Note: the PDK is modified. The flow below ran on IHP SG13G2 with a modified .lib file, in which the cells' delays, pin capacitances and power were randomly rescaled. The results are therefore not those of the original IHP SG13G2. The other PDK files (.lef, .gds, wire RC) are unchanged.

<file path="src/rtl/divider_32bits_sequential.sv">
// Iterative restoring unsigned divider: 2*WIDTH-bit dividend / WIDTH-bit divisor,
// one quotient bit per cycle, start/done handshake, error fast path for /0 and overflow.
module divider_32bits_sequential #(
    parameter int unsigned WIDTH = 32
) (
    input  logic               clk,
    input  logic               rst_n,
    input  logic               start,
    input  logic [2*WIDTH-1:0] dividend,
    input  logic [WIDTH-1:0]   divisor,
    output logic               busy,
    output logic               done,
    output logic [WIDTH-1:0]   quotient,
    output logic [WIDTH-1:0]   remainder,
    output logic               div_by_zero,
    output logic               overflow
);

    localparam int unsigned DW = 2 * WIDTH;
    localparam int unsigned CW = (WIDTH > 1) ? $clog2(WIDTH) : 1;

    typedef enum logic [1:0] {
        IDLE = 2'd0,
        CALC = 2'd1,
        DONE = 2'd2
    } state_e;

    state_e           state_q, state_d;
    logic             busy_q, busy_d;
    logic             done_q, done_d;
    logic [WIDTH-1:0] quotient_q, quotient_d;
    logic [WIDTH-1:0] remainder_q, remainder_d;
    logic             dbz_q, dbz_d;
    logic             ovf_q, ovf_d;
    logic [WIDTH-1:0] prem_q, prem_d;
    logic [WIDTH-1:0] shreg_q, shreg_d;
    logic [WIDTH-1:0] divisor_q, divisor_d;
    logic [CW-1:0]    cnt_q, cnt_d;

    logic [WIDTH+1:0] trial;
    logic             qbit;
    logic [WIDTH-1:0] prem_next;

    // State and datapath registers
    always_ff @(posedge clk or negedge rst_n) begin
        if (!rst_n) begin
            state_q     <= IDLE;
            busy_q      <= 1'b0;
            done_q      <= 1'b0;
            quotient_q  <= '0;
            remainder_q <= '0;
            dbz_q       <= 1'b0;
            ovf_q       <= 1'b0;
            prem_q      <= '0;
            shreg_q     <= '0;
            divisor_q   <= '0;
            cnt_q       <= '0;
        end else begin
            state_q     <= state_d;
            busy_q      <= busy_d;
            done_q      <= done_d;
            quotient_q  <= quotient_d;
            remainder_q <= remainder_d;
            dbz_q       <= dbz_d;
            ovf_q       <= ovf_d;
            prem_q      <= prem_d;
            shreg_q     <= shreg_d;
            divisor_q   <= divisor_d;
            cnt_q       <= cnt_d;
        end
    end

    // Next-state, iteration step and output register inputs
    always_comb begin
        state_d     = state_q;
        busy_d      = busy_q;
        done_d      = 1'b0;
        quotient_d  = quotient_q;
        remainder_d = remainder_q;
        dbz_d       = dbz_q;
        ovf_d       = ovf_q;
        prem_d      = prem_q;
        shreg_d     = shreg_q;
        divisor_d   = divisor_q;
        cnt_d       = cnt_q;

        // A non-negative trial always fits in WIDTH bits, so either upper bit set means negative.
        trial     = {1'b0, prem_q, shreg_q[WIDTH-1]} - {2'b00, divisor_q};
        qbit      = ~(trial[WIDTH+1] | trial[WIDTH]);
        prem_next = qbit ? trial[WIDTH-1:0] : {prem_q[WIDTH-2:0], shreg_q[WIDTH-1]};

        case (state_q)
            IDLE: begin
                if (start && !done_q) begin
                    quotient_d  = '0;
                    remainder_d = '0;
                    dbz_d       = 1'b0;
                    ovf_d       = 1'b0;
                    divisor_d   = divisor;
                    if (divisor == '0) begin
                        dbz_d       = 1'b1;
                        quotient_d  = '1;
                        remainder_d = dividend[WIDTH-1:0];
                        state_d     = DONE;
                    end else if (dividend[DW-1:WIDTH] >= divisor) begin
                        ovf_d      = 1'b1;
                        quotient_d = '1;
                        state_d    = DONE;
                    end else begin
                        busy_d  = 1'b1;
                        prem_d  = dividend[DW-1:WIDTH];
                        shreg_d = dividend[WIDTH-1:0];
                        cnt_d   = CW'(WIDTH - 1);
                        state_d = CALC;
                    end
                end
            end
            CALC: begin
                prem_d  = prem_next;
                shreg_d = {shreg_q[WIDTH-2:0], qbit};
                cnt_d   = cnt_q - CW'(1);
                if (cnt_q == '0) begin
                    quotient_d  = {shreg_q[WIDTH-2:0], qbit};
                    remainder_d = prem_next;
                    busy_d      = 1'b0;
                    done_d      = 1'b1;
                    state_d     = DONE;
                end
            end
            DONE: begin
                // Normal path arrives with done already high; error path raises it here.
                done_d  = ~done_q;
                state_d = IDLE;
            end
            default: begin
                state_d = IDLE;
            end
        endcase
    end

    assign busy        = busy_q;
    assign done        = done_q;
    assign quotient    = quotient_q;
    assign remainder   = remainder_q;
    assign div_by_zero = dbz_q;
    assign overflow    = ovf_q;

endmodule
</file>
<file path="config.mk">
export PLATFORM = ihp-sg13g2
export DESIGN_NAME = divider_32bits_sequential
export DESIGN_NICKNAME = d
export VERILOG_FILES = /design/src/rtl/divider_32bits_sequential.sv
export SDC_FILE = /design/constraint.sdc
export NUM_CORES = 1
export LEC_CHECK = 0
export BUFFER_PORTS_ARGS = -buffer_cell sg13g2_buf_2
export CAP_MARGIN = 20
export CORE_MARGIN = 22
export CORE_UTILIZATION = 49
export DETAILED_ROUTE_END_ITERATION = 7
export GPL_ROUTABILITY_DRIVEN = 0
export LIB_FILES = /design/modified/sg13g2_stdcell_typ_1p20V_25C.lib
export PLACE_DENSITY = 0.83
export REMOVE_ABC_BUFFERS = 1
export SYNTH_ARGS = -nofsm -noshare
export SYNTH_HDL_FRONTEND = slang
export SYNTH_SLANG_ARGS = --single-unit
</file>
<file path="constraint.sdc">
create_clock -name clk -period 2.4 [get_ports clk]
set_input_delay 0.48 -clock clk [delete_from_list [all_inputs] [get_ports clk]]
set_output_delay 0.48 -clock clk [all_outputs]
set_load 0.05 [all_outputs]
</file>
<file path="ihp-sg13g2_excerpts/config.mk">
# From ihp-sg13g2/config.mk (excerpt)
# A value set with ?= is a default, which the design's own settings replace.
export DONT_USE_CELLS += \
sg13g2_lgcp_1 \
sg13g2_sighold \
sg13g2_slgcp_1 \
sg13g2_dfrbp_2
export IO_PLACER_V ?= Metal2
export IO_PLACER_H ?= Metal3
export CORE_MARGIN ?= 17.5
export PLACE_DENSITY ?= 0.65
export MIN_ROUTING_LAYER    ?= Metal2
export MAX_ROUTING_LAYER    ?= Metal5
</file>
<file path="ihp-sg13g2_excerpts/tech.lef">
# From ihp-sg13g2/lef/sg13g2_tech.lef (excerpt)
LAYER Metal2
  TYPE ROUTING ;
  DIRECTION VERTICAL ;
  PITCH 0.48 ;
  WIDTH 0.20 ;
END Metal2
LAYER Metal3
  TYPE ROUTING ;
  DIRECTION HORIZONTAL ;
  PITCH 0.42 ;
  WIDTH 0.20 ;
END Metal3
LAYER Metal4
  TYPE ROUTING ;
  DIRECTION VERTICAL ;
  PITCH 0.48 ;
  WIDTH 0.20 ;
END Metal4
LAYER Metal5
  TYPE ROUTING ;
  DIRECTION HORIZONTAL ;
  PITCH 0.42 ;
  WIDTH 0.20 ;
END Metal5
# From ihp-sg13g2/lef/sg13g2_stdcell.lef (excerpt)
SITE CoreSite
  CLASS CORE ;
  SIZE 0.48 BY 3.78 ;
END CoreSite
</file>
<file path="ihp-sg13g2_excerpts/setRC.tcl">
# From ihp-sg13g2/setRC.tcl (excerpt)
# kohm/um and pF/um, for estimates until the routed wires are extracted.
set_layer_rc -layer Metal2 -resistance 2.53519E-03 -capacitance 1.69121E-04
set_layer_rc -layer Metal3 -resistance 1.54329E-03 -capacitance 1.82832E-04
set_layer_rc -layer Metal4 -resistance 6.31424E-04 -capacitance 1.66454E-04
set_layer_rc -layer Metal5 -resistance 6.84051E-04 -capacitance 8.57431E-05
set_wire_rc -signal -resistance 2.07259E-03 -capacitance 1.73072E-04
set_wire_rc -clock -resistance 2.48603E-03 -capacitance 1.44812E-04
</file>
<file path="ihp-sg13g2_excerpts/modified/cells.lib">
/* Modified .lib (not the original IHP SG13G2 values) */
/* An excerpt, not the whole library; the values are the modified ones that the flow read. Cells:
   for some kinds of gate, the type with the most total area after synthesis (run 1). It also covers
   part of the worst setup path after synthesis (run 1). Delay tables are given for some arcs of
   that path, cut to the rows and columns near its slews and loads. Of an arc's conditions, only
   those that set its delay on the path are kept. Further tables are examples, with their first few
   index points only. Other cells, attributes and tables are omitted. */
/* /design/modified/sg13g2_stdcell_typ_1p20V_25C.lib (modified) */
library (sg13g2_stdcell_typ_1p20V_25C) {
  delay_model : table_lookup;
  capacitive_load_unit (1,pf);
  leakage_power_unit : "1pW";
  time_unit : "1ns";
  voltage_unit : "1V";
  nom_voltage : 1.2;
  power_lut_template (POWER_7x7ds1) {
    variable_1 : input_transition_time;
    variable_2 : total_output_net_capacitance;
  }
  lu_table_template (TIMING_DELAY_7x7ds1) {
    variable_1 : input_net_transition;
    variable_2 : total_output_net_capacitance;
  }
  power_lut_template (passive_POWER_7x1ds1) {
    variable_1 : input_transition_time;
  }
  cell (sg13g2_a21oi_1) {
    area : 9.072;
    cell_leakage_power : 152.254;
    pin (Y) {
      direction : "output";
      function : "!((A1*A2)+B1)";
      max_capacitance : 0.3;
    }
    pin (A1) {
      direction : "input";
      capacitance : 0.00385782;
    }
    pin (A2) {
      direction : "input";
      capacitance : 0.00390335;
    }
    pin (B1) {
      direction : "input";
      capacitance : 0.00368421;
    }
  }
  cell (sg13g2_a221oi_1) {
    area : 14.5152;
    pin (Y) {
      direction : "output";
      function : "!((A1*A2)+(B1*B2)+C1)";
      max_capacitance : 0.3;
      timing () {
        related_pin : "C1";
        timing_sense : negative_unate;
        timing_type : combinational;
        when : "(!A1 * !A2 * B1 * !B2)";
        cell_fall (TIMING_DELAY_7x7ds1) {
          index_1 ("0.0186, 0.0966");
          index_2 ("0.001, 0.0234");
          values ( \
            "0.015603, 0.0475286", \
            "0.0311526, 0.07641" \
          );
        }
      }
    }
    pin (A1) {
      direction : "input";
      capacitance : 0.00379718;
    }
    pin (A2) {
      direction : "input";
      capacitance : 0.00384316;
    }
    pin (B1) {
      direction : "input";
      capacitance : 0.0037434;
    }
    pin (B2) {
      direction : "input";
      capacitance : 0.00386636;
    }
    pin (C1) {
      direction : "input";
      capacitance : 0.00365555;
    }
  }
  cell (sg13g2_and2_1) {
    area : 9.072;
    cell_leakage_power : 177.517;
    pin (X) {
      direction : "output";
      function : "(A*B)";
      max_capacitance : 0.3;
    }
    pin (A) {
      direction : "input";
      capacitance : 0.00322905;
    }
    pin (B) {
      direction : "input";
      capacitance : 0.00322087;
    }
  }
  cell (sg13g2_and3_1) {
    area : 12.7008;
    pin (X) {
      direction : "output";
      function : "(A*B*C)";
      max_capacitance : 0.3;
      timing () {
        related_pin : "B";
        timing_sense : positive_unate;
        timing_type : combinational;
        cell_rise (TIMING_DELAY_7x7ds1) {
          index_1 ("0.0966, 0.174");
          index_2 ("0.001, 0.0234");
          values ( \
            "0.14795, 0.234805", \
            "0.173914, 0.262666" \
          );
        }
      }
    }
    pin (A) {
      direction : "input";
      capacitance : 0.00322036;
    }
    pin (B) {
      direction : "input";
      capacitance : 0.0031933;
    }
    pin (C) {
      direction : "input";
      capacitance : 0.00320355;
    }
  }
  cell (sg13g2_buf_1) {
    area : 7.2576;
    cell_leakage_power : 83.8409;
    pin (X) {
      direction : "output";
      function : "A";
      max_capacitance : 0.3;
      timing () {
        related_pin : "A";
        timing_sense : positive_unate;
        timing_type : combinational;
        cell_rise (TIMING_DELAY_7x7ds1) {
          index_1 ("0.0186, 0.0966");
          index_2 ("0.001, 0.0234, 0.039");
          values ( \
            "0.0337966, 0.0784142, 0.108046", \
            "0.0564225, 0.101475, 0.131155" \
          );
        }
      }
    }
    pin (A) {
      direction : "input";
      capacitance : 0.00226339;
    }
  }
  cell (sg13g2_dfrbpq_1) {
    area : 48.9888;
    cell_leakage_power : 633.04;
    pin (Q) {
      direction : "output";
      function : "IQ";
      max_capacitance : 0.3;
      timing () {
        related_pin : "CLK";
        timing_sense : non_unate;
        timing_type : rising_edge;
        cell_rise (TIMING_DELAY_7x7ds1) {
          index_1 ("0.0186, 0.0966");
          index_2 ("0.001, 0.0234");
          values ( \
            "0.134428, 0.190538", \
            "0.166739, 0.223344" \
          );
        }
      }
    }
    pin (CLK) {
      direction : "input";
      capacitance : 0.00384986;
      internal_power () {
        rise_power (passive_POWER_7x1ds1) {
          index_1 ("0.0186, 0.0966, 0.174");
          values ( \
            "0.0117096, 0.0113001, 0.0113281" \
          );
        }
      }
    }
    pin (D) {
      direction : "input";
      capacitance : 0.00197327;
    }
    pin (RESET_B) {
      direction : "input";
      capacitance : 0.00707046;
    }
    ff (IQ,IQN) {
      clear : "RESET_B'";
      clocked_on : "CLK";
      next_state : "D";
    }
  }
  cell (sg13g2_inv_1) {
    area : 5.4432;
    cell_leakage_power : 68.6735;
    pin (Y) {
      direction : "output";
      function : "!(A)";
      max_capacitance : 0.3;
      timing () {
        related_pin : "A";
        timing_sense : negative_unate;
        timing_type : combinational;
        cell_rise (TIMING_DELAY_7x7ds1) {
          index_1 ("0.0186, 0.0966");
          index_2 ("0.001, 0.0234");
          values ( \
            "0.0154235, 0.0636727", \
            "0.0298751, 0.0955342" \
          );
        }
      }
    }
    pin (A) {
      direction : "input";
      capacitance : 0.00283878;
    }
  }
  cell (sg13g2_mux2_1) {
    area : 18.144;
    cell_leakage_power : 354.728;
    pin (X) {
      direction : "output";
      function : "(!S*A0)+(S*A1)";
      max_capacitance : 0.3;
      timing () {
        related_pin : "A0";
        timing_sense : positive_unate;
        timing_type : combinational;
        cell_rise (TIMING_DELAY_7x7ds1) {
          index_1 ("0.0186, 0.0966, 0.174");
          index_2 ("0.001, 0.0234, 0.039");
          values ( \
            "0.0513233, 0.0972002, 0.126037", \
            "0.0743939, 0.120487, 0.149386", \
            "0.0900933, 0.136767, 0.165759" \
          );
        }
      }
      internal_power () {
        related_pin : "S";
        rise_power (POWER_7x7ds1) {
          index_1 ("0.0186, 0.0966");
          index_2 ("0.001, 0.0234");
          values ( \
            "0.0151582, 0.0157938", \
            "0.0150057, 0.015609" \
          );
        }
      }
    }
    pin (A0) {
      direction : "input";
      capacitance : 0.00325324;
    }
    pin (A1) {
      direction : "input";
      capacitance : 0.00337499;
    }
    pin (S) {
      direction : "input";
      capacitance : 0.00590886;
    }
  }
  cell (sg13g2_nand2b_1) {
    area : 9.072;
    cell_leakage_power : 135.049;
    pin (Y) {
      direction : "output";
      function : "!(!A_N*B)";
      max_capacitance : 0.3;
      timing () {
        related_pin : "A_N";
        timing_sense : positive_unate;
        timing_type : combinational;
        cell_rise (TIMING_DELAY_7x7ds1) {
          index_1 ("0.0186, 0.0966");
          index_2 ("0.0234, 0.039");
          values ( \
            "0.10228, 0.140143", \
            "0.131792, 0.169818" \
          );
        }
      }
    }
    pin (A_N) {
      direction : "input";
      capacitance : 0.00313905;
    }
    pin (B) {
      direction : "input";
      capacitance : 0.00423552;
    }
  }
  cell (sg13g2_nor2_1) {
    area : 7.2576;
    cell_leakage_power : 72.1434;
    pin (Y) {
      direction : "output";
      function : "!(A+B)";
      max_capacitance : 0.3;
    }
    pin (A) {
      direction : "input";
      capacitance : 0.00425695;
    }
    pin (B) {
      direction : "input";
      capacitance : 0.00408668;
    }
  }
  cell (sg13g2_nor3_1) {
    area : 9.072;
    pin (Y) {
      direction : "output";
      function : "!(A+B+C)";
      max_capacitance : 0.3;
      timing () {
        related_pin : "C";
        timing_sense : negative_unate;
        timing_type : combinational;
        cell_rise (TIMING_DELAY_7x7ds1) {
          index_1 ("0.0966, 0.174, 0.3294");
          index_2 ("0.001, 0.0234, 0.039");
          values ( \
            "0.0759316, 0.271054, 0.401346", \
            "0.0915778, 0.299865, 0.42986", \
            "0.113458, 0.356688, 0.490874" \
          );
        }
      }
    }
    pin (A) {
      direction : "input";
      capacitance : 0.00421537;
    }
    pin (B) {
      direction : "input";
      capacitance : 0.00423116;
    }
    pin (C) {
      direction : "input";
      capacitance : 0.00405826;
    }
  }
  cell (sg13g2_o21ai_1) {
    area : 9.072;
    cell_leakage_power : 138.038;
    pin (Y) {
      direction : "output";
      function : "!((A1+A2)*B1)";
      max_capacitance : 0.3;
      timing () {
        related_pin : "A1";
        timing_sense : negative_unate;
        timing_type : combinational;
        cell_rise (TIMING_DELAY_7x7ds1) {
          index_1 ("0.0186, 0.0966");
          index_2 ("0.001, 0.0234");
          values ( \
            "0.0655047, 0.219154", \
            "0.0934413, 0.250911" \
          );
        }
      }
      internal_power () {
        related_pin : "B1";
        rise_power (POWER_7x7ds1) {
          index_1 ("0.0186, 0.0966, 0.174");
          index_2 ("0.001, 0.0234");
          values ( \
            "0.0019678, 0.00256453", \
            "0.00178959, 0.00229028", \
            "0.00196188, 0.0021222" \
          );
        }
      }
    }
    pin (A1) {
      direction : "input";
      capacitance : 0.0047876;
    }
    pin (A2) {
      direction : "input";
      capacitance : 0.00474365;
    }
    pin (B1) {
      direction : "input";
      capacitance : 0.00455767;
    }
  }
  cell (sg13g2_or2_1) {
    area : 9.072;
    cell_leakage_power : 105.703;
    pin (X) {
      direction : "output";
      function : "(A+B)";
      max_capacitance : 0.3;
      timing () {
        related_pin : "A";
        timing_sense : positive_unate;
        timing_type : combinational;
        cell_fall (TIMING_DELAY_7x7ds1) {
          index_1 ("0.0186, 0.0966");
          index_2 ("0.001, 0.0234, 0.039");
          values ( \
            "0.0714008, 0.12118, 0.148921", \
            "0.0940078, 0.14442, 0.172186" \
          );
        }
      }
    }
    pin (A) {
      direction : "input";
      capacitance : 0.0033575;
    }
    pin (B) {
      direction : "input";
      capacitance : 0.00312408;
    }
  }
  cell (sg13g2_xnor2_1) {
    area : 14.5152;
    cell_leakage_power : 179.186;
    pin (Y) {
      direction : "output";
      function : "!(A^B)";
      max_capacitance : 0.3;
      timing () {
        related_pin : "A";
        timing_sense : non_unate;
        timing_type : combinational;
        cell_rise (TIMING_DELAY_7x7ds1) {
          index_1 ("0.0186, 0.0966");
          index_2 ("0.001, 0.0234");
          values ( \
            "0.0543961, 0.186415", \
            "0.0819378, 0.218583" \
          );
        }
      }
    }
    pin (A) {
      direction : "input";
      capacitance : 0.00584666;
    }
    pin (B) {
      direction : "input";
      capacitance : 0.00529184;
    }
  }
}
</file>
(results with the modified .lib)
# Yosys cells after proc, flatten, opt, wreduce, memory -nomap -nowiden
# Cells that the tools add are included.
[totals]
reg_bits = 171
latch_bits = 0
ram_bits = 0
mem_bits_ro = 0
in_bits = 99
out_inout_bits = 68
elab_cells = 71
n_memories = 0
[op_classes]
n_addsub = 2
mul = 0
n_div = 0
n_lt_le_gt_ge = 1
n_eq_ne = 6
n_shift = 0
mux = 37
bitwise_logic = 3
reduce_logical = 11
[ops]
columns = ["op", "count"]
rows = [
  ["32-bit 2-to-1 mux", 14],
  ["32-bit one-hot mux with 2 select lines", 4],
  ["33-bit by 32-bit subtractor with 34-bit output", 1],
  ["32-bit >= comparator", 1],
  ["32-bit zero test", 1],
  ["5-bit 2-to-1 mux", 3],
  ["5-bit one-hot mux with 2 select lines", 1],
  ["1-bit 2-to-1 mux", 8],
  ["2-bit 2-to-1 mux", 4],
  ["2-bit inequality test, second input constant", 4],
  ["5-bit zero test", 1],
  ["5-bit AND reduction", 1],
  ["5-bit by 1-bit subtractor with 5-bit output, second input constant", 1],
  ["1-bit one-hot mux with 2 select lines", 2],
  ["2-bit one-hot mux with 2 select lines", 1],
  ["2-bit AND reduction", 2],
  ["4-bit AND reduction", 1],
  ["3-bit AND reduction", 1],
  ["2-bit by 1-bit == test with 1-bit output, second input constant", 1],
  ["2-bit == test, second input constant", 1],
  ["2-bit zero test", 1],
  ["1-bit NOT", 2],
  ["2-bit nonzero test", 1],
  ["1-bit logical AND", 1],
  ["2 further kinds", 2],
]

# Logic depth before layout (Yosys ltp)
# Gate-level depths: netlist (run 1).
[depth]
word_depth = 5
mapped_depth = 16
ltp_nobuf = 12

# Worst setup path before layout (run 1)
# OpenSTA, ideal clock, no wires.
[synth_timing]
path_kind = "register to register"
startpoint = "register divisor_q[17]"
endpoint = "register prem_q[22]"
setup_ns = 0.108
arrival_time_ns = 1.803
required_ns = 2.292
setup_slack_ns = 0.488
path_stages_with_launch = 16
n_path_buf = 3
period_less_slack_ns = 1.912
cell_sequence = "dfrbpq_1 buf_1 nand2b_1 and4_1 nand3_1 nor3_1 nor2b_1 o21ai_1 a221oi_1 nor4_2 or2_1 buf_8 buf_8 o21ai_1 and3_1 a221oi_1"
[synth_between]
elab_chain_cells = 4
[synth_lines]
columns = ["element", "line_no", "rtl"]
rows = [
  ["start: declaration", "37", "logic [WIDTH-1:0] divisor_q, divisor_d;"],
  ["start signal: assignment", "68", "divisor_q <= divisor_d;"],
  ["33-bit by 32-bit subtractor with 34-bit output *", "88", "trial = {1'b0, prem_q, shreg_q[WIDTH-1]} - {2'b00, divisor_q};"],
  ["1-bit bitwise OR", "89", "qbit = ~(trial[WIDTH+1] | trial[WIDTH]);"],
  ["32-bit 2-to-1 mux *", "90", "prem_next = qbit ? trial[WIDTH-1:0] : {prem_q[WIDTH-2:0], shreg_q[WIDTH-1]};"],
  ["32-bit one-hot mux with 2 select lines *", "92", "case (state_q)"],
  ["end signal: assignment", "66", "prem_q <= prem_d;"],
  ["end: declaration", "35", "logic [WIDTH-1:0] prem_q, prem_d;"],
]
# Mark *: on every way between the ends. The rest lies on a longest branch, timed or not.
# A chain may end at the register's enable or synchronous reset.

# Worst setup path in the final report (run 1)
[layout_timing]
startpoint = "register divisor_q[0]"
endpoint = "register remainder_q[25], in the netlist remainder[25]"
[layout_between]
elab_chain_cells = 5
[layout_lines]
columns = ["element", "line_no", "rtl"]
rows = [
  ["33-bit by 32-bit subtractor with 34-bit output *", "88", ""],
  ["1-bit bitwise OR", "89", ""],
  ["32-bit 2-to-1 mux *", "90", ""],
  ["32-bit 2-to-1 mux *", "122", "if (cnt_q == '0) begin"],
  ["32-bit one-hot mux with 2 select lines *", "92", ""],
  ["end signal: assignment", "63", "remainder_q <= remainder_d;"],
  ["end: declaration", "32", "logic [WIDTH-1:0] remainder_q, remainder_d;"],
]
# Mark *: on every way between the ends. The rest lies on a longest branch, timed or not. The select of a mux whose other input is x is not followed.

# The excerpt's cells in the synthesized netlist (run 1)
[synth_cell_usage]
columns = ["cell", "count", "area_um2"]
rows = [
  ["dfrbpq_1", 171, 8377.1],
  ["mux2_1", 91, 1651.1],
  ["o21ai_1", 120, 1088.6],
  ["a21oi_1", 117, 1061.4],
  ["xnor2_1", 53, 769.3],
  ["nor2_1", 98, 711.2],
  ["a221oi_1", 47, 682.2],
  ["buf_1", 94, 682.2],
  ["nand2b_1", 62, 562.5],
  ["inv_1", 71, 386.5],
  ["nor3_1", 29, 263.1],
  ["or2_1", 9, 81.6],
  ["and2_1", 7, 63.5],
  ["and3_1", 3, 38.1],
  ["types not in the excerpt (22)", 238, 2593.5],
  ["total", 1210, 19012.0],
]

# Slew, load and delay along the worst setup path after synthesis (run 1)
# OpenSTA, ideal clock, no wires.
[synth_path_start]
path_kind = "register to register"
launch_clk_at_ns = 0.0000
[synth_arcs]
columns = ["cell", "pins", "edge_in_out", "input_slew_ns", "fanout", "load_pF", "cell_delay_ns"]
rows = [
  ["dfrbpq_1", "CLK to Q", "rise to rise", 0.0000, 1, 0.0023, 0.1300],
  ["buf_1", "A to X", "rise to rise", 0.0190, 6, 0.0231, 0.0780],
  ["nand2b_1", "A_N to Y", "rise to rise", 0.0698, 6, 0.0238, 0.1225],
  ["and4_1", "C to X", "rise to rise", 0.0984, 1, 0.0043, 0.2017],
  ["nand3_1", "C to Y", "rise to fall", 0.0508, 3, 0.0117, 0.1160],
  ["nor3_1", "C to Y", "fall to rise", 0.1147, 2, 0.0070, 0.1330],
  ["nor2b_1", "B_N to Y", "rise to rise", 0.1312, 1, 0.0047, 0.1299],
  ["o21ai_1", "B1 to Y", "rise to fall", 0.0636, 5, 0.0194, 0.1268],
  ["a221oi_1", "B2 to Y", "fall to rise", 0.1360, 1, 0.0080, 0.1306],
  ["nor4_2", "B to Y", "rise to fall", 0.1078, 10, 0.0457, 0.1276],
  ["or2_1", "A to X", "fall to fall", 0.0957, 1, 0.0084, 0.1104],
  ["buf_8", "A to X", "fall to fall", 0.0345, 5, 0.0297, 0.0549],
  ["buf_8", "A to X", "fall to fall", 0.0185, 10, 0.0420, 0.0526],
  ["o21ai_1", "A1 to Y", "fall to rise", 0.0212, 2, 0.0067, 0.1057],
  ["and3_1", "B to X", "rise to rise", 0.1057, 1, 0.0038, 0.1617],
  ["a221oi_1", "C1 to Y", "rise to fall", 0.0420, 1, 0.0020, 0.0218],
]
[synth_capture]
arrival_time_ns = 1.8033
required_ns = 2.2916
setup_slack_ns = 0.4883

(results with the modified .lib)
==> results_dict.tcl, run 1 <==
set metrics [dict create \
    gr-usage-metal4_pct 0.0827 \
    cp_common_cell "o21ai_1" \
    die_x_um 241 \
    status "finished, violations left" \
    postSynthCellCount 1210 \
    path_delay_family "compound AO/OA/AOI/OAI gates" \
    grt_max_degree 17 \
    cts.sinks 171 \
    cts_buffers 49 \
    grt_overflow 0 \
    drv_fanout 1 \
    rr_endpoint "remainder[25]" \
    grt_pass1_vias 9706 \
    synth-compound-area-share_pct 17.8 \
    crit_path_end_kind "flip-flop" \
    drt_iter0_markers 735 \
    setup_slack_ps 210 \
    whs_path_depth 1 \
    drc 0 \
    ff2ff_path_depth 14 \
    post-route-period-util_pct 91.3 \
    core_area_mm2 0.0379 \
    initial_core_util_pct 50.1 \
    critical_path_class "flip-flop to flip-flop" \
    cp_num_buf_inv 2 \
    die_h_um 241 \
    synthSimpleGateAreaFrac_pct 16.6 \
    crit_required_ps 2530 \
    critPathMaxFanout 7 \
    vias 9809 \
    synth_top_area_cell "dfrbpq_1" \
    vias_per_cell 6.70 \
    report.final.slew_viol_count 0 \
    rsz0062_at_grt "false" \
    pre_cts_ws_ps 178 \
    postRouteAntennaNets 0 \
    regToRegStartpoint "divisor_q[0]" \
    drive_above_1_share_pct 17.1 \
    rows 51 \
    power.total_mw 19.8 \
    synth_xor_area_share_pct 5.88 \
    antenna_found_initial 0 \
    synth.mux.area_fraction_pct 8.79 \
    min_to "cnt_q[2]" \
    ys.flop_type "dfrbpq_1" \
    r2r_slack_ps 210 \
    worstHoldStart "cnt_q[2]" \
    slew_headroom_pct 87.8 \
    h-tree-depth 5 \
    cts_hold_buf 0 \
    fin_nets 1554 \
    synth_common_cells "dfrbpq_1 (171), o21ai_1 (120), a21oi_1 (117)" \
    yosysWarnings 1 \
    insertion_delay_ps 240 \
    diodes 0 \
    yosys-top-cells-area "dfrbpq_1 (44%), mux2_1 (8.7%), o21ai_1 (5.7%), a21oi_1 (5.6%), xnor2_1 (4.0%)" \
    fillCellCount 1962 \
    whs_ps 230 \
    period_needed_ps 2190 \
    dp_hpwl_mm 36.6 \
    synth.top_cell.area_share_pct 44.1 \
    grt_pass1_wl_mm 68.4 \
    netlist_area_mm2 0.0190 \
    path_cells "nor2b_2 > o21ai_1 > a21oi_2 > nand3b_1 > a221oi_1 > o21ai_1 > a221oi_1 > nor4_2 > or2_1 > buf_1 > buf_1 > nor2_1 > xnor2_1 > o21ai_1" \
    area_growth_pct 17.3 \
    grt_use_total_pct 10.2 \
    worst_setup_path_start_kind "flip-flop" \
    synth_seq_cells 171 \
    setup_violations 0 \
    ctsResizeCount 0 \
    dpl.cell_count 1404 \
    power_leakage_nw 1050 \
    fmax_ghz 0.457 \
    worst_clock_skew_ps 8.12 \
    clockBufferDepth 3 \
    drt-total-wl_mm 45.6 \
    p_per_area_mw_per_mm2 887 \
    use_metal2_pct 26.4 \
    max-vdd-ir-drop_uv 17500 \
    cts_setup_buffers 0 \
    metal3_usage_pct 15.5 \
    arrival_ps 2320 \
    yosys.cell_count.top_type "dfrbpq_1" \
    max_stage_delay_ps 230 \
    maxCapViolations 0 \
    ios 167 \
    worst_pin_slew_ps 306 \
    die_area_mm2 0.0581 \
    synth_seq_area_share_pct 44.1 \
    syn_area_per_cell_um2 15.7 \
    clk_pin_slew_ps 20 \
    taps 0 \
    wl_per_cell_um 31.1 \
    cts_tree "built" \
    drtPass1Iterations 5 \
    synth_comb_area_leader "compound AO/OA/AOI/OAI gates" \
    stdcell_area_mm2 0.0223 \
    numPortBuffers 166 \
    synth.distinct_cells 36 \
    placed_cell_area_mm2 0.0206 \
    stdcell_count 1464 \
    final_hold_viol_count 0 \
    slowest_stage "o21ai_1" \
    violations "fanout limit" \
    grt-busiest-layer "Metal2" \
    cts-root-buf "buf_8" \
    min_path_type "flip-flop to flip-flop" \
]
==> how the worst max path moves through the flow <==
stage	start	end	cells past startpoint
floorplan	start	prem_q[0]	7
global placement	divisor[0]	shreg_q[26]	15
detailed placement	divisor[0]	shreg_q[27]	15
CTS	shreg_q[31]	remainder[25]	14
global route	shreg_q[31]	remainder[27]	14
finish	divisor_q[0]	remainder[25]	14
==> final cells by class <==
cell class	count	area, µm²	share of cell area, %
inverters	73	401	1.80
repair buffers	298	2510	11.3
multi-input cells	862	9350	41.9
flip-flops and latches	171	8380	37.6
clock buffers	60	1660	7.46
==> cell families (layout without fill, tap and decap cells) <==
logic type | after synthesis | count (layout)
XOR/XNOR | 77 | 77
buffers and inverters | 177 | 431
AND/OR/NAND/NOR | 361 | 361
multiplexers | 92 | 92
flip-flops | 171 | 171
AO/OA/AOI/OAI | 332 | 332
==> sequential cells by signal, indices dropped and copies added (netlist names) <==
register	flops
state_q	2
quotient	32
shreg_q	32
prem_q	32
cnt_q	5
overflow	1
done	1
divisor_q	32
remainder	32
busy	1
div_by_zero	1
==> placed cells by master, fill, tap and decap left out, types with 2 or more instances in the layout <==
cell and n:
nand2_1 47, and4_1 2, nand4_1 12, buf_16 16, buf_8 34, a21oi_2 2
dfrbpq_1 171, nand3b_1 10, nor4_1 15, a21oi_1 117, nand2b_1 62, a22oi_1 29
buf_4 13, buf_1 120, inv_2 2, inv_1 71, nor3_1 29, nand3_1 9
a21o_1 17, o21ai_1 120, nor2_1 98, and2_1 7, or2_1 9, nor2b_1 48
xnor2_1 53, mux2_1 91, xor2_1 24, a221oi_1 47, nor2b_2 3, buf_2 175
or3_1 2, and3_1 3
==> through the flow <==
| step | util [%] | TNS [ps] |
|---|---|---|
| detailed placement | 54.4 | 0 |
| floorplan | - | -68480 |
| CTS | 58.8 | 0 |
| finish | 58.8 | 0 |
| global route | 58.8 | 0 |
| global placement | 54.4 | 0 |
==> per-layer routing <==
layer   vias to the layer above  wire length, µm
Metal4                       13             2180
Metal5                        -               66
Metal3                      353            19800
Metal2                     4623            23500
Metal1                     4820                -
==> power by group <==
part           total, mW  switching, mW  internal, mW
clock network       3.36           1.07          2.29
logic               9.26           5.11          4.15
registers           7.15          0.953          6.20
total               19.8           7.13          12.6
No activity file was read; power rests on OpenSTA's default activity.
==> inputs of run 2 (changes only) <==
--- a/config.mk
+++ b/config.mk
@@ -13,5 +13,5 @@
 export GPL_ROUTABILITY_DRIVEN = 0
 export LIB_FILES = /design/modified/sg13g2_stdcell_typ_1p20V_25C.lib
-export PLACE_DENSITY = 0.83
+export PLACE_DENSITY = 0.68
 export REMOVE_ABC_BUFFERS = 1
 export SYNTH_ARGS = -nofsm -noshare
==> constraint.sdc (replaced) <==
create_clock -name clk -period 2.4 [get_ports clk]
set_input_delay 0.12 -clock clk [delete_from_list [all_inputs] [get_ports clk]]
set_output_delay 0.12 -clock clk [all_outputs]
set_load 0.05 [all_outputs]
(results with the modified .lib)
==> run 2 against run 1 <==
The flow still finishes with violations (fanout limit); routed wire length is 1.4% lower; global-route usage is 0.068 points lower; critical path depth stayed put; sequential power hardly changed; power is 0.39% lower; critical path type unchanged; largest power group unchanged.
==> results_dict.tcl, run 2 (same netlist as run 1, synthesis figures left out) <==
set metrics [dict create \
    status "finished, violations left" \
    violations "fanout limit" \
    fin_nets 1542 \
    ios 167 \
    grt_pass1_wl_mm 67.7 \
    wl_per_cell_um 31.0 \
    min_path_type "input port to flip-flop" \
    numPortBuffers 166 \
    regToRegStartpoint "prem_q[21]" \
    slowest_stage "dfrbpq_1" \
    grt_overflow 0 \
    final_common_cell "buf_2" \
    die_x_um 241 \
    drive_above_1_share_pct 17.1 \
    maxCapViolations 0 \
    cp_num_buf_inv 2 \
    dp_hpwl_mm 36.2 \
    worst_clock_skew_ps 6.74 \
    stdcell_count 1452 \
    worst_setup_path_start_kind "flip-flop" \
    cts-root-buf "buf_8" \
    post-route-period-util_pct 90.6 \
    grt_use_total_pct 10.1 \
    crit_path_end_kind "flip-flop" \
    cts.sinks 171 \
    drtPass1Iterations 4 \
    max_stage_delay_ps 220 \
    h-tree-depth 5 \
    crit_required_ps 2530 \
    rows 51 \
    core_area_mm2 0.0379 \
    drt_iter0_markers 501 \
    antenna_found_initial 0 \
    clk_pin_slew_ps 20 \
    cts_buffers 49 \
    max-vdd-ir-drop_uv 30700 \
    setup_violations 0 \
    fillCellCount 2019 \
    fmax_ghz 0.460 \
    postRouteAntennaNets 0 \
    die_area_mm2 0.0581 \
    drc 0 \
    die_h_um 241 \
    path_cells "xor2_1 > nor3_1 > nand4_1 > nor2_1 > a21oi_1 > or3_2 > a221oi_1 > nor4_2 > or2_1 > buf_2 > buf_2 > nor2_1 > xnor2_1 > o21ai_1" \
    insertion_delay_ps 240 \
    initial_core_util_pct 50.1 \
    crit_start "prem_q[21]" \
    power_leakage_nw 1050 \
    period_needed_ps 2170 \
    vias 9328 \
    final_cell_mix "buf_2 (174), dfrbpq_1 (171), o21ai_1 (120)" \
    dpl.cell_count 1386 \
    cts_tree "built" \
    drv_fanout 1 \
    slew_headroom_pct 86.1 \
    path_delay_family "simple AND/OR/NAND/NOR gates" \
    p_per_area_mw_per_mm2 887 \
    clockBufferDepth 3 \
    critPathMaxFanout 7 \
    diodes 0 \
    area_growth_pct 16.8 \
    drt-total-wl_mm 44.9 \
    grt_pass1_vias 9569 \
    worstHoldStart "dividend[16]" \
    vias_per_cell 6.42 \
    setup_tns_ps 0 \
    critical_path_class "flip-flop to flip-flop" \
    worst_pin_slew_ps 348 \
    rsz0062_at_grt "false" \
    final_hold_viol_count 0 \
    report.final.slew_viol_count 0 \
    grt_max_degree 17 \
    taps 0 \
    arrival_ps 2310 \
]
==> run 2: metal layers <==
layer | GRT usage (%) | routed length, µm | vias up
Metal2 | 23.5 | 21800 | 4314
Metal4 | 0 | 1240 | 2
Metal3 | 17.7 | 21800 | 219
Metal5 | 0 | 32 | -
Metal1 | - | - | 4793
==> run 2: layout make-up <==
| cell class | instances | area [µm²] | area share, % |
|---|---|---|---|
| multi-input combinational | 862 | 9350 | 42.1 |
| sequential | 171 | 8380 | 37.7 |
| timing repair buffer | 286 | 2420 | 10.9 |
| clock buffer | 60 | 1660 | 7.49 |
| inverter | 73 | 401 | 1.81 |
==> run 2: what timing repair did <==
item / in CTS / in global routing
resized for setup: 0 / 0
endpoints found under the hold margin: 0 / 2
setup endpoints to repair: 0 / 25
setup buffers: 0 / 4
hold buffers: 0 / 2
==> run 2: worst reg2reg max path: stages (launching register included) <==
cell      delay, ps
dfrbpq_1        220
xor2_1          130
nor3_1          210
nand4_1         140
nor2_1          200
a21oi_1          70
or3_2           160
a221oi_1        140
nor4_2           90
or2_1           170
buf_2           110
buf_2            90
nor2_1           80
xnor2_1         160
o21ai_1          90
==> run 2: path summary, 6_finish.rpt <==
path                                 end  slack, ps  cells past startpoint
max                           prem_q[27]        230                     14
min                        remainder[16]         30                      3
max reg2reg                   prem_q[27]        230                     14
min reg2reg                 remainder[4]        240                      2
max in group asynchronous   quotient[24]       1640                      5
min in group asynchronous   divisor_q[2]        100                      1
==> run 2: through the flow <==
step / utilization [%] / worst slack [ps] / hold slack, ps / instance area [µm²] / total power, mW
finish: 58.5 / 226 / 25.6 / 22200 / 19.7
global route: 58.5 / 90.9 / 3.32 / 22200 / 20.7
CTS: 58.3 / 188 / 0.967 / 22100 / 19.6
detailed placement: 54.0 / 195 / 232 / 20500 / 16.2
global placement: 54.0 / 305 / 223 / 20500 / 16.1
floorplan: - / -804 / 201 / 18100 / 14.2
==> run 2: power by group <==
part           internal [mW]  total (mW)  switching [mW]
registers               6.20        7.15           0.953
clock network           2.29        3.39            1.10
logic                   4.07        9.16            5.08
total                   12.6        19.7            7.13
==> inputs of run 3 (changes only) <==
Settings changed: ABC_AREA from default to 1, BUFFER_PORTS_ARGS -buffer_cell sg13g2_buf_2 to -buffer_cell sg13g2_buf_4, CTS_BUF_LIST from default to sg13g2_buf_4 sg13g2_buf_8.
(results with the modified .lib)
==> run 3 against run 2 <==
The flow still finishes with violations (fanout limit); maximum frequency increased by 1.4%; power decreased by 5.1%; sequential cell count unchanged; largest power group unchanged; highest routed layer is now Metal4.
==> results_dict.tcl, run 3 <==
set metrics [dict create \
    status "finished, violations left" \
    violations "fanout limit" \
    synth_top_area_cell "dfrbpq_1" \
    grt_pass1_wl_mm 65.2 \
    ios 167 \
    drc 0 \
    grt_overflow 0 \
    critical_path_class "flip-flop to flip-flop" \
    report.final.slew_viol_count 0 \
    yosysWarnings 1 \
    p_per_area_mw_per_mm2 836 \
    rsz0062_at_grt "false" \
    max-vdd-ir-drop_uv 16200 \
    power_leakage_nw 1010 \
    clockBufferDepth 3 \
    core_area_mm2 0.0374 \
    pre_cts_ws_ps 249 \
    critPathMaxFanout 8 \
    cts_hold_buf 0 \
    final_hold_viol_count 0 \
    diodes 0 \
    setup_tns_ps 0 \
    clk_pin_slew_ps 20 \
    synth_seq_area_share_pct 45.2 \
    ctsResizeCount 0 \
    setup_violations 0 \
    wl_per_cell_um 26.2 \
    cts-root-buf "buf_8" \
    cts.sinks 171 \
    crit_required_ps 2500 \
    final_common_cell "inv_1" \
    synth.distinct_cells 33 \
    crit_start "prem_q[1]" \
    worst_setup_path_start_kind "flip-flop" \
    postRouteAntennaNets 0 \
    taps 0 \
    drtPass1Iterations 5 \
    yosys-top-cells-area "dfrbpq_1 (45%), a21oi_1 (12%), inv_1 (7.6%), a22oi_1 (6.8%), nor2_1 (6.0%)" \
    max_stage_delay_ps 180 \
    worst_pin_slew_ps 237 \
    arrival_ps 2250 \
    worst_clock_skew_ps 4.21 \
    min_path_type "input port to flip-flop" \
    cts_buffers 49 \
    final_cell_mix "inv_1 (258), a21oi_1 (243), buf_4 (177)" \
    cts_tree "built" \
    initial_core_util_pct 49.5 \
    vias 9613 \
    numPortBuffers 166 \
    h-tree-depth 5 \
    die_area_mm2 0.0568 \
    whs_ps 70.5 \
    vias_per_cell 5.92 \
    drv_fanout 1 \
    crit_path_end_kind "flip-flop" \
    fmax_ghz 0.466 \
    regToRegStartpoint "prem_q[1]" \
    cp_common_cell "a21oi_2" \
    grt_max_degree 17 \
    dp_hpwl_mm 34.6 \
    cts_setup_buffers 0 \
    ys.flop_type "dfrbpq_1" \
    postSynthCellCount 1342 \
    period_needed_ps 2140 \
    syn_area_per_cell_um2 13.8 \
    post-route-period-util_pct 89.4 \
    slowest_stage "dfrbpq_1" \
    fin_nets 1715 \
    grt_use_total_pct 9.76 \
    netlist_area_mm2 0.0185 \
    area_growth_pct 20.8 \
    drt-total-wl_mm 42.5 \
    die_h_um 238 \
    maxCapViolations 0 \
    setup_slack_ps 255 \
    drt_iter0_markers 457 \
    synth.top_cell.area_share_pct 45.2 \
    synth_seq_cells 171 \
    antenna_found_initial 0 \
    yosys.cell_count.top_type "inv_1" \
    slew_headroom_pct 90.5 \
    die_x_um 238 \
    grt_pass1_vias 9816 \
    rows 51 \
    insertion_delay_ps 200 \
    drive_above_1_share_pct 20.5 \
    worstHoldStart "dividend[46]" \
    synth_common_cells "inv_1 (258), a21oi_1 (243), dfrbpq_1 (171)" \
]
-- run 3: changes by cell type after synthesis, moves of 53 or more --
cell	previous run	this run
o21ai_1	120	9
a21oi_1	117	243
inv_1	71	258
nor2_1	98	154
nand2_2	0	53
mux2_1	91	0
a22oi_1	29	116
-- run 3: report_power, final --
group	switching, mW	internal (mW)	total, mW
Combinational	5.70	3.33	9.04
Sequential	0.652	6.21	6.86
Clock	1.01	1.79	2.79
-- run 3: path summary, 6_finish.rpt --
path                                  to  slack [ps]  cells after the start
max                           prem_q[10]         260                     30
min                           prem_q[14]          70                      3
max reg2reg                   prem_q[10]         260                     30
min reg2reg                remainder[20]         240                      2
max in group asynchronous  remainder[31]        1680                      5
min in group asynchronous   quotient[15]          90                      1
-- run 3: metrics by stage --
stage                     util [%]  instance area [µm²]  total power, mW  cells
after floorplan                  -                17800             13.7   1278
after CTS                     59.8                22400             18.7   1625
final                         59.8                22400             18.7   1625
after detailed placement      56.3                21100             15.9   1565
after global routing          59.8                22400             19.7   1625
after global placement        56.3                21100             15.8   1565
-- run 3: final cells by class --
class	instances	area, µm²
fill	2032	15000
sequential	171	8380
multi-input combinational	834	7850
timing repair buffer	287	3290
inverter	273	1530
clock buffer	60	1320
-- run 3: critical path: cells and delay by family (launching register included) --
kind                      cells  cell delay [ps]
AOI/OAI and AO/OA            16             1040
xor gates and xnor gates      1              160
buffers and inverters         8              410
DFF                           1              180
and+or+nand+nor               5              250
-- run 3: cells by family (layout without fill, tap and decap cells) --
logic type / count (synthesis) / in the layout / share of synthesized area, %
buf+inv: 337 / 620 / 12.4
simple gates: 395 / 395 / 17.6
flops: 171 / 171 / 45.2
compound gates: 405 / 405 / 22.0
xor+xnor: 34 / 34 / 2.67
-- run 3: routing by layer --
metal,vias up,track usage (%),wire (µm)
Metal2,4394,23.2,21500
Metal1,5027,-,-
Metal5,-,0,0
Metal3,192,16.4,19700
Metal4,0,0.145,1310
